`config.mk`:
```
export PLATFORM = asap7
export DESIGN_NAME = mem_arbiter_ctrl_flat
export DESIGN_NICKNAME = d
export VERILOG_FILES = /design/src/rtl/mem_arbiter_ctrl_if.sv /design/src/rtl/mem_arbiter_ctrl.sv /design/src/flat_wrapper.sv
export SDC_FILE = /design/constraint.sdc
export NUM_CORES = 1
export LEC_CHECK = 0
export ABC_AREA = 1
export BUFFER_PORTS_ARGS = -buffer_cell BUFx2_ASAP7_75t_R
export CORE_MARGIN = 1
export CORE_UTILIZATION = 30
export CORNER = BC
export DETAILED_ROUTE_END_ITERATION = 10
export PLACE_DENSITY = 0.79
export SLEW_MARGIN = 30
export SYNTH_ARGS = -nofsm -noshare
export SYNTH_HDL_FRONTEND = slang
export SYNTH_SLANG_ARGS = --single-unit
export TNS_END_PERCENT = 100
```
`constraint.sdc`:
```
# times in ps, capacitances in fF
create_clock -name CLK -period 227 [get_ports CLK]
set_input_delay 34.05 -clock CLK [delete_from_list [all_inputs] [get_ports CLK]]
set_output_delay 34.05 -clock CLK [all_outputs]
set_load 2 [all_outputs]
```
`src/rtl/mem_arbiter_ctrl_if.sv`:
```
// CPU-side and RAM-side signal bundle for the shared memory port arbiter.
// slave is the arbiter's view; master is the CPU/RAM environment's view.
interface mem_arbiter_ctrl_if;
    logic        iREN;
    logic [31:0] iaddr;
    logic        iwait;
    logic [31:0] iload;
    logic        dREN;
    logic        dWEN;
    logic [31:0] daddr;
    logic [31:0] dstore;
    logic        dwait;
    logic [31:0] dload;
    logic        ramREN;
    logic        ramWEN;
    logic [31:0] ramaddr;
    logic [31:0] ramstore;
    logic [31:0] ramload;
    logic [1:0]  ramstate;

    modport slave (
        input  iREN, iaddr, dREN, dWEN, daddr, dstore, ramload, ramstate,
        output iwait, iload, dwait, dload, ramREN, ramWEN, ramaddr, ramstore
    );

    modport master (
        output iREN, iaddr, dREN, dWEN, daddr, dstore, ramload, ramstate,
        input  iwait, iload, dwait, dload, ramREN, ramWEN, ramaddr, ramstore
    );
endinterface

```
`src/rtl/mem_arbiter_ctrl.sv`:
```
// Arbitrates the single RAM port between instruction fetch and data access:
// registered grant with data priority, fetch starvation guard and ERROR retry.
module mem_arbiter_ctrl #(
    parameter int unsigned STARVE_LIMIT = 4,
    parameter int unsigned CNT_W        = 3
) (
    input  logic              CLK,
    input  logic              nRST,
    mem_arbiter_ctrl_if.slave bus
);

    typedef enum logic [1:0] {
        IDLE    = 2'd0,
        GRANT_I = 2'd1,
        GRANT_D = 2'd2
    } state_t;

    localparam logic [1:0]       RAM_ACCESS = 2'd2;
    localparam logic [1:0]       RAM_ERROR  = 2'd3;
    localparam logic [CNT_W-1:0] CNT_MAX    = CNT_W'(STARVE_LIMIT);

    state_t           state;
    state_t           state_nxt;
    state_t           arb;
    logic [CNT_W-1:0] cnt;
    logic [CNT_W-1:0] cnt_nxt;
    logic             dreq;
    logic             serve_i;
    logic             serve_d;
    logic             done_i;
    logic             done_d;

    // Grant is only honoured while the owning request is still asserted.
    always_comb begin
        dreq    = bus.dREN | bus.dWEN;
        serve_i = (state == GRANT_I) && bus.iREN;
        serve_d = (state == GRANT_D) && dreq;
        done_i  = serve_i && (bus.ramstate == RAM_ACCESS);
        done_d  = serve_d && (bus.ramstate == RAM_ACCESS);
    end

    // Counter and arbitration use the post-update count so fetch wins right
    // after the STARVE_LIMIT-th consecutive data completion.
    always_comb begin
        cnt_nxt = cnt;
        if (done_d && bus.iREN) begin
            cnt_nxt = (cnt == CNT_MAX) ? cnt : cnt + CNT_W'(1);
        end else if (done_i || !bus.iREN) begin
            cnt_nxt = '0;
        end

        arb = IDLE;
        if (dreq && !(bus.iREN && (cnt_nxt == CNT_MAX))) begin
            arb = GRANT_D;
        end else if (bus.iREN) begin
            arb = GRANT_I;
        end

        state_nxt = state;
        if ((state == IDLE) || done_i || done_d) begin
            state_nxt = arb;
        end else if (!(serve_i || serve_d) || (bus.ramstate == RAM_ERROR)) begin
            state_nxt = IDLE;
        end
    end

    always_ff @(posedge CLK) begin
        if (!nRST) begin
            state <= IDLE;
            cnt   <= '0;
        end else begin
            state <= state_nxt;
            cnt   <= cnt_nxt;
        end
    end

    // RAM and requester outputs follow the grant and the live request lines.
    always_comb begin
        bus.ramREN   = 1'b0;
        bus.ramWEN   = 1'b0;
        bus.ramaddr  = '0;
        bus.ramstore = '0;
        bus.iwait    = 1'b1;
        bus.iload    = '0;
        bus.dwait    = 1'b1;
        bus.dload    = '0;
        if (serve_i) begin
            bus.ramREN  = 1'b1;
            bus.ramaddr = bus.iaddr;
        end
        if (serve_d) begin
            bus.ramWEN   = bus.dWEN;
            bus.ramREN   = !bus.dWEN;
            bus.ramaddr  = bus.daddr;
            bus.ramstore = bus.dstore;
        end
        if (done_i) begin
            bus.iwait = 1'b0;
            bus.iload = bus.ramload;
        end
        if (done_d) begin
            bus.dwait = 1'b0;
            bus.dload = bus.dWEN ? 32'd0 : bus.ramload;
        end
    end

endmodule

```
`src/flat_wrapper.sv`:
```
// flat-port wrapper written by rule: the top's interface ports become plain ports
module mem_arbiter_ctrl_flat 
#(
    parameter int unsigned STARVE_LIMIT = 4,
    parameter int unsigned CNT_W        = 3
)
  (CLK, nRST, bus_iREN, bus_iaddr, bus_dREN, bus_dWEN, bus_daddr, bus_dstore, bus_ramload, bus_ramstate, bus_iwait, bus_iload, bus_dwait, bus_dload, bus_ramREN, bus_ramWEN, bus_ramaddr, bus_ramstore);
  mem_arbiter_ctrl_if bus_i ();
  input  logic CLK;
  input  logic nRST;
  input wire logic [$bits(bus_i.iREN)-1:0] bus_iREN;
  input wire logic [$bits(bus_i.iaddr)-1:0] bus_iaddr;
  input wire logic [$bits(bus_i.dREN)-1:0] bus_dREN;
  input wire logic [$bits(bus_i.dWEN)-1:0] bus_dWEN;
  input wire logic [$bits(bus_i.daddr)-1:0] bus_daddr;
  input wire logic [$bits(bus_i.dstore)-1:0] bus_dstore;
  input wire logic [$bits(bus_i.ramload)-1:0] bus_ramload;
  input wire logic [$bits(bus_i.ramstate)-1:0] bus_ramstate;
  output wire logic [$bits(bus_i.iwait)-1:0] bus_iwait;
  output wire logic [$bits(bus_i.iload)-1:0] bus_iload;
  output wire logic [$bits(bus_i.dwait)-1:0] bus_dwait;
  output wire logic [$bits(bus_i.dload)-1:0] bus_dload;
  output wire logic [$bits(bus_i.ramREN)-1:0] bus_ramREN;
  output wire logic [$bits(bus_i.ramWEN)-1:0] bus_ramWEN;
  output wire logic [$bits(bus_i.ramaddr)-1:0] bus_ramaddr;
  output wire logic [$bits(bus_i.ramstore)-1:0] bus_ramstore;
  assign bus_i.iREN = bus_iREN;
  assign bus_i.iaddr = bus_iaddr;
  assign bus_i.dREN = bus_dREN;
  assign bus_i.dWEN = bus_dWEN;
  assign bus_i.daddr = bus_daddr;
  assign bus_i.dstore = bus_dstore;
  assign bus_i.ramload = bus_ramload;
  assign bus_i.ramstate = bus_ramstate;
  assign bus_iwait = bus_i.iwait;
  assign bus_iload = bus_i.iload;
  assign bus_dwait = bus_i.dwait;
  assign bus_dload = bus_i.dload;
  assign bus_ramREN = bus_i.ramREN;
  assign bus_ramWEN = bus_i.ramWEN;
  assign bus_ramaddr = bus_i.ramaddr;
  assign bus_ramstore = bus_i.ramstore;
  mem_arbiter_ctrl #(.STARVE_LIMIT(STARVE_LIMIT), .CNT_W(CNT_W)) u_core (.CLK(CLK), .nRST(nRST), .bus(bus_i));
endmodule
```
After elaboration in Yosys (flattened, before gate mapping):

Index checks and enable logic that the tools add are counted.

* register bits: 5
* bits of input ports: 135
* output and inout port bits: 132

* $add $sub $neg: 1
* equality and inequality tests: 6
* multiplexer cells: 18
* bitwise operators: 1
* reductions and logical operators: 18

Operators with widths (count)
* 2-to-1 mux 32 bit: 6
* 2-to-1 mux 3 bit: 3
* logical AND 1 bit: 7
* equality test 2 bit (second input constant): 3
* equality test 3 bit (second input constant): 2
* 2-to-1 mux 1 bit: 6
* 2-to-1 mux 2 bit: 3
* logical OR 1 bit: 5
* zero test 1 bit: 4
* adder 3 x 1 -> 3 bit (second input constant): 1
* equality test 2 x 1 -> 1 bit (second input constant): 1
* zero test 2 bit: 1
* nonzero test 2 bit: 1
* bitwise OR 1 bit: 1

Longest topological paths before layout:

Gate-level depths: netlist (run 1).

* word-level depth: 12
* gate-level depth with buffers: 10
* gate-level depth less buffers: 10

Worst setup path after synthesis (run 1):

No wires, ideal clock.

* path kind: reg2out
* start: register u_core.state[1]
* end: output bus_dload[22]
* arrival time: 154.9 ps
* required time: 193.0 ps
* slack: 38.0 ps
* stages on the path, launching flop included: 6
* cell sequence: DFFHQNx1 -> INVx4 -> NAND2x2 -> NOR3x1 -> BUFx2 -> AND3x1

* cells in the longest elaborated chain, start to end: 4

RTL lines
* start: declaration: RTL line mem_arbiter_ctrl.sv:22 `state_t state;`
* start signal: assignment: RTL line mem_arbiter_ctrl.sv:72 `state <= state_nxt;`
* equality test 2 bit: RTL line mem_arbiter_ctrl.sv:37 `serve_d = (state == GRANT_D) && dreq;`
* logical AND 1 bit: RTL line mem_arbiter_ctrl.sv:37
* logical AND 1 bit: RTL line mem_arbiter_ctrl.sv:39 `done_d = serve_d && (bus.ramstate == RAM_ACCESS);`
* 2-to-1 mux 32 bit: RTL line mem_arbiter_ctrl.sv:101 `if (done_d) begin`
* end: declaration: RTL line flat_wrapper.sv:22 `output wire logic [$bits(bus_i.dload)-1:0] bus_dload;`

No other way between the ends.

Worst setup path after layout (run 1):

* start: register u_core.state[1]
* end: output bus_dload[28]

The elaborated chain is that of the path after synthesis.

==> key figures, run 1 <==
Timing
  • Fmax: 4.46 GHz
  • Final Max Slew Viols: 0
  • Minimum clock period: 224 ps
  • Max-slew headroom: 78.1%
  • Tightest Pin Transition: 70.1 ps
  • Final Hold Fails: 0
  • Final period util: 98.9%
  • Clock Skew: 1.16 ps
  • Setup slack after layout: 2.55 ps
  • Setup violators final: 0
  • RSZ-0062 raised after global routing: true

Clock network
  • CTS clock-pin slew for the worst setup and hold paths: 9 ps
  • Htree depth: 1
  • Worst-Skew Late Latency: 26 ps
  • Number of clock buffers inserted by TritonCTS: 3
  • Sink Count: 5
  • Number of hold buffers added after CTS: 0
  • Root Buffer: BUFx2
  • Deepest clock path buffer count: 2
  • TritonCTS clock tree: built

GRT
  • Pin count of the biggest net entering global routing: 34
  • First-pass GRT wire length: 1.65 mm
  • GRT overflow: 0
  • Vias in the first global route: 3263
  • Total track usage: 11.3%

Routing
  • Antenna Nets Post-Route: 0
  • Via Count: 3580
  • Drt wl/cell: 2.10 um
  • DR vias/cell: 6.62
  • DRT Pass-1 Iters: 4
  • DRC Markers: 0
  • Routed WL: 1.14 mm
  • 1st-iter DRT viols: 140

Critical path
  • Arrival time worst endpoint: 190 ps
  • CP Capture Type: primary output
  • CP Max Fanout: 24
  • Critical Path Start: u_core.state[1]
  • Worst path required time: 193 ps
  • CP max stage cell: DFFHQNx2
  • Worst path max stage delay: 52 ps
  • CP Class: register to primary output
  • Cell Chain, Critical Path: INVx4 > NAND2x2 > NOR3x2 > BUFx6f > AND3x1 > BUFx2
  • Setup crit start kind: register
  • Worst r2r src: u_core.state[1]

Pwr
  • Power per cell area: 5990 mW/mm2
  • Final Power: 258 uW
  • Sequential Power Share: 14.2%
  • Comb pwr share: 71.5%
  • Psw: 107 uW
  • Worst vdd ir: 0.00131 V
  • Clock power frac: 14.3%
  • Int Pwr: 151 uW
  • Leak: 28.5 nW
  • Switching Fraction: 41.5%

Placed design
  • Placed insts: 534
  • Final Wtd Congestion: 0.567
  • Dpl ws: 17.6 ps
  • IO Port Bufs: 266
  • Dpl hpwl: 963 um

Synthesis
  • Post-Syn Area: 22.1 um2
  • Synth top area share: 38.0%
  • Synth top cells by count: AND3x1 (96), AO32x1 (32), BUFx2 (27), NOR2x1 (12), INVx1 (10)
  • Count leader, synth: AND3x1
  • Compound-Gate Fraction of Synth Area: 22.6%
  • Largest family of logic cells by synthesized area: simple AND/OR/NAND/NOR gates
  • Main synth FF type: DFFHQNx1
  • Post-synthesis xor/xnor area fraction: 1.45%
  • Seq/Total Area, Yosys: 6.61%
  • Adder-Cell Fraction of Synth Area: 0%
  • Syn_nets: 359
  • Mapped Cells: 224
  • Unique masters post-synth: 22
  • Synthesized area per cell: 0.0985 um2
  • Synth Register Bits: 5
  • Synth warn: 1
  • Synth top area cells: AND3x1 (38%), AO32x1 (17%), BUFx2 (8.9%)
  • Simple-Gate Fraction of Synth Area: 56.9%
  • Async SR Flop Fraction: 0%
  • Area leader, netlist: AND3x1

Final layout
  • Final Util: 60.3%
  • Fillers: 438
  • Final cell count without fillers: 541
  • Area grow syn2layout: 95.0%
  • Proportion of layout cells with a drive suffix above 1: 63.0%
  • Layout Nets: 615
  • ANT cells: 0

Die
  • Die Width: 10.6 um
  • Core area: 71.4 um2
  • Die Ht: 10.6 um
  • I/O pin count: 267
  • Initial core utilization: 30.9%
  • Rows: 31
  • Die area: 112 um2

Hold path
  • HP Start: nRST
  • Hold Path Class: input pin to register

Outcome
  • Result of the run: finished, final reports clean

Flow run
  • Max-cap viol count: 0
## worst paths after layout
kind                          end  slack, ps  cells after the start
setup / recovery    bus_dload[28]          3                      6
hold / removal      u_core.cnt[0]         22                      2
setup reg to reg  u_core.state[1]         26                     11
hold reg to reg   u_core.state[1]         67                      3
## critical path: cells and delay by family (launching register included)
family	cells	cell delay [ps]
flip-flops	1	52
AND/OR/NAND/NOR	3	53
buffers and inverters	3	51
## state kept, by name, summed over array words and instances, names as in the netlist
name and flops:
u_core.state 2, u_core.cnt 3
## metal layers
metal / track usage (%) / routed length [um] / up-vias
M7: 0 / 0 / -
M6: 0 / 0 / 0
M5: 6.65 / 141 / 2
M4: 4.82 / 147 / 179
M3: 21.3 / 488 / 369
M2: 22.9 / 357 / 1679
M1: - / - / 1351
## per-stage QoR
step	TNS, ps	hold WS, ps	area [um2]
6_report	0	22.4	43.0
5_1_grt	-0.450	22.2	43.0
4_1_cts	0	22.1	42.7
3_5_place_dp	0	50.4	42.2
3_3_place_gp	0	50.3	42.2
2_1_floorplan	0	36.2	22.1
## logic make-up after synthesis
logic type      Yosys count
compound gates           43
xor+xnor                  2
buf+inv                  41
flops                     5
simple gates            133
## repair_timing
| action | 4_1_cts | 5_1_grt |
|---|---|---|
| gates resized for setup | 4 | 2 |
| hold endpoints to repair | 0 | 0 |
| setup endpoints to repair | 55 | 64 |
| pin swaps | 0 | 1 |
| setup buffers | 0 | 3 |
## cells in the final DEF, fill, tap and decap left out, types with 2 or more instances in the layout
master / synthesis / final
NAND3x1: 5 / 5
NAND2x1: 9 / 9
NOR2x1: 12 / 12
NOR2x2: 4 / 4
NOR3x1: 3 / 2
AND3x1: 96 / 96
OAI21x1: 3 / 3
AO32x1: 32 / 32
BUFx6f: 0 / 4
AND2x2: 2 / 2
BUFx2: 27 / 270
XOR2x2: 2 / 2
AOI21x1: 4 / 4
NAND2x2: 2 / 2
INVx1: 10 / 10
DFFHQNx1: 5 / 3
BUFx3: 0 / 8
DFFHQNx2: 0 / 2
OA21x2: 2 / 2
## final cells by class
class	count	area, um2	area share, %
Clock buffer	4	0.292	0.678
Inverter	13	0.656	1.52
Multi-Input combinational cell	178	18.0	41.8
Sequential cell	5	1.49	3.46
Tap cell	62	1.81	4.20
Timing Repair Buffer	279	20.8	48.3
## power groups by stage
stage | combinational (mW) | sequential (mW) | clock, mW
4_1_cts | 0.183 | 0.0367 | 0.0370
3_3_place_gp | 0.179 | 0.0373 | 0
2_1_floorplan | 0.0911 | 0.0372 | 0
3_5_place_dp | 0.181 | 0.0373 | 0
5_1_grt | 0.192 | 0.0368 | 0.0382
6_report | 0.184 | 0.0367 | 0.0368
(Power assumes the default switching activity.)
==> run 2, diff against run 1 <==
SETUP_SLACK_MARGIN = 5.0   (was default)
==> run 2 against run 1 <==
Sequential power is essentially flat. Wire length is essentially flat. Critical endpoint unchanged. Register-to-register slack is essentially flat. First-iteration DRC count grew 12%. Critical path type unchanged. Worst setup slack gained 3.5 ps. Clock skew shrank 0.10 ps. Count of clock-buffer cells in the layout is the same. Non-clock buffer count grew 3. Largest cell class unchanged. Cell area grew 1.4%. Clock power is essentially flat. Flip-flop and latch count is the same.
==> key figures, run 2 (synthesis gave the netlist of run 1 again) <==
Pwr
  • Leak: 29.2 nW (was 28.5 nW)
  • Power per cell area: 6040 mW/mm2 (was 5990 mW/mm2)
  • Worst vdd ir: 0.00137 V (was 0.00131 V)
  • Final Power: 263 uW (was 258 uW)

Clock network
  • Root Buffer: BUFx2 (unchanged)
  • Htree depth: 1 (unchanged)
  • Worst-Skew Late Latency: 26 ps (about the same)
  • Number of hold buffers added after CTS: 0 (unchanged)
  • Deepest clock path buffer count: 2 (unchanged)
  • Number of clock buffers inserted by TritonCTS: 3 (unchanged)
  • CTS clock-pin slew for the worst setup and hold paths: 9 ps (about the same)
  • Sink Count: 5 (unchanged)
  • TritonCTS clock tree: built (unchanged)

Routing
  • DRC Markers: 0 (unchanged)
  • Routed WL: 1.14 mm (about the same)
  • Drt wl/cell: 2.09 um (was 2.10 um)
  • Antenna Nets Post-Route: 0 (unchanged)
  • Via Count: 3612 (was 3580)
  • DRT Pass-1 Iters: 4 (unchanged)
  • 1st-iter DRT viols: 157 (was 140)
  • DR vias/cell: 6.64 (was 6.62)

Critical path
  • CP Class: register to primary output (unchanged)
  • Cell Chain, Critical Path: INVx4 > NAND2x2 > NOR3x2 > BUFx6f > AND3x1 > BUFx2 (unchanged)
  • CP Capture Type: primary output (unchanged)
  • Setup crit start kind: register (unchanged)
  • CP Max Fanout: 24 (unchanged)
  • WP buf/inv: 3 (unchanged)
  • CP max stage cell: DFFHQNx2 (unchanged)
  • Worst r2r src: u_core.state[1] (unchanged)
  • Arrival time worst endpoint: 187 ps (was 190 ps)
  • Worst path required time: 193 ps (about the same)
  • R2R setup slack: 26 ps (about the same)
  • Reg-to-reg endpoint: u_core.state[1] (unchanged)
  • Worst path max stage delay: 49 ps (was 52 ps)
  • Worst Reg2Reg Path Length in Cells: 11 (unchanged)
  • Top Family by Delay on Critical Path: simple AND/OR/NAND/NOR gates (unchanged)

Hold path
  • Hold Path Class: input pin to register (unchanged)
  • Number of stages on the worst hold path: 2 (unchanged)
  • WHS Endpoint: u_core.cnt[0] (unchanged)
  • HP Start: nRST (unchanged)

Final layout
  • Commonest non-fill, non-tap cells in the layout: BUFx2 (270), AND3x1 (96), AO32x1 (32) (unchanged)
  • Proportion of layout cells with a drive suffix above 1: 63.3% (was 63.0%)
  • Top flop regs: u_core.cnt x3, u_core.state x2 (unchanged)
  • Largest Register: u_core.cnt (unchanged)
  • Commonest non-fill, non-tap cell in the layout: BUFx2 (unchanged)
  • Area grow syn2layout: 97.6% (was 95.0%)
  • Fillers: 434 (was 438)
  • Max reg flops: 3 (unchanged)
  • ANT cells: 0 (unchanged)
  • Final Util: 61.1% (was 60.3%)
  • Layout Nets: 618 (was 615)

Timing
  • Worst hold margin: 22.2 ps (was 22.4 ps)
  • Minimum clock period: 221 ps (was 224 ps)
  • Final Hold Fails: 0 (unchanged)
  • Max-slew headroom: 76.8% (was 78.1%)
  • Fmax: 4.53 GHz (was 4.46 GHz)
  • Final period util: 97.3% (was 98.9%)
  • Setup TNS: 0 ps (unchanged)
  • Clock Skew: 1.06 ps (was 1.16 ps)
  • RSZ-0062 raised after global routing: true (unchanged)
  • Final Max Slew Viols: 0 (unchanged)
  • Tightest Pin Transition: 74.2 ps (was 70.1 ps)
  • Setup violators final: 0 (unchanged)

Placed design
  • Dpl hpwl: 963 um (unchanged)
  • Final Wtd Congestion: 0.567 (unchanged)
  • IO Port Bufs: 266 (unchanged)

Die
  • Die area: 112 um2 (unchanged)
  • Die Ht: 10.6 um (unchanged)
  • Initial core utilization: 30.9% (unchanged)
  • Core area: 71.4 um2 (unchanged)
  • I/O pin count: 267 (unchanged)
  • Die Width: 10.6 um (unchanged)
  • Rows: 31 (unchanged)

Flow run
  • Max-cap viol count: 0 (unchanged)

GRT
  • Vias in the first global route: 3277 (was 3263)
  • GRT overflow: 0 (unchanged)
  • Pin count of the biggest net entering global routing: 34 (unchanged)
  • First-pass GRT wire length: 1.66 mm (was 1.65 mm)
  • Total track usage: 11.4% (was 11.3%)

Outcome
  • Result of the run: finished, final reports clean (unchanged)
[run 2: cell count changes in the layout (fill, tap and decap cells not counted), sizes merged]
| cell | before | now |
|---|---|---|
| BUF | 283 | 286 |
[run 2: repair_timing]
| item | 4_1_cts | 5_1_grt |
|---|---|---|
| resized for setup | 6 | 3 |
| pin swaps | 0 | 2 |
| setup buffers | 2 | 4 |
| setup endpoints to repair | 90 | 89 |
[run 2: cell type report]
class                      count  area (um2)  share of cell area [%]
timing repair buffer         282        21.4                    49.0
tap                           62        1.81                    4.14
multi-input combinational    178        18.0                    41.3
inverter                      13       0.656                    1.50
sequential                     5        1.49                    3.41
clock buffer                   4       0.292                   0.668
[run 2: per-stage QoR]
step                instances  setup slack [ps]  cell area (um2)
CTS                       540              4.18             43.1
detailed placement        534              17.6             42.2
floorplan                 224              38.0             22.1
global route              544              3.09             43.6
global placement          534              22.3             42.2
finish                    544              6.07             43.6
[run 2: routing by layer]
metal,global-route usage (%),wire length (um)
M4,4.82,155
M3,21.3,484
M5,6.65,144
M6,0,0
M2,23.0,351
M7,0,0
[run 2: worst max-delay path by stage]
stage	cells after the start	slack, ps	from	end
3_3_place_gp	6	22	u_core.state[1]	bus_ramaddr[28]
5_1_grt	6	3	u_core.state[1]	bus_dload[28]
3_5_place_dp	6	18	u_core.state[1]	bus_ramaddr[11]
4_1_cts	6	4	u_core.state[1]	bus_ramaddr[11]
6_report	6	6	u_core.state[1]	bus_dload[28]
2_1_floorplan	5	38	u_core.state[1]	bus_dload[22]
[run 2: power breakdown]
part           switching (mW)  internal [mW]
clock                  0.0137         0.0231
combinational          0.0927         0.0973
sequential            0.00159         0.0349
total                   0.108          0.155
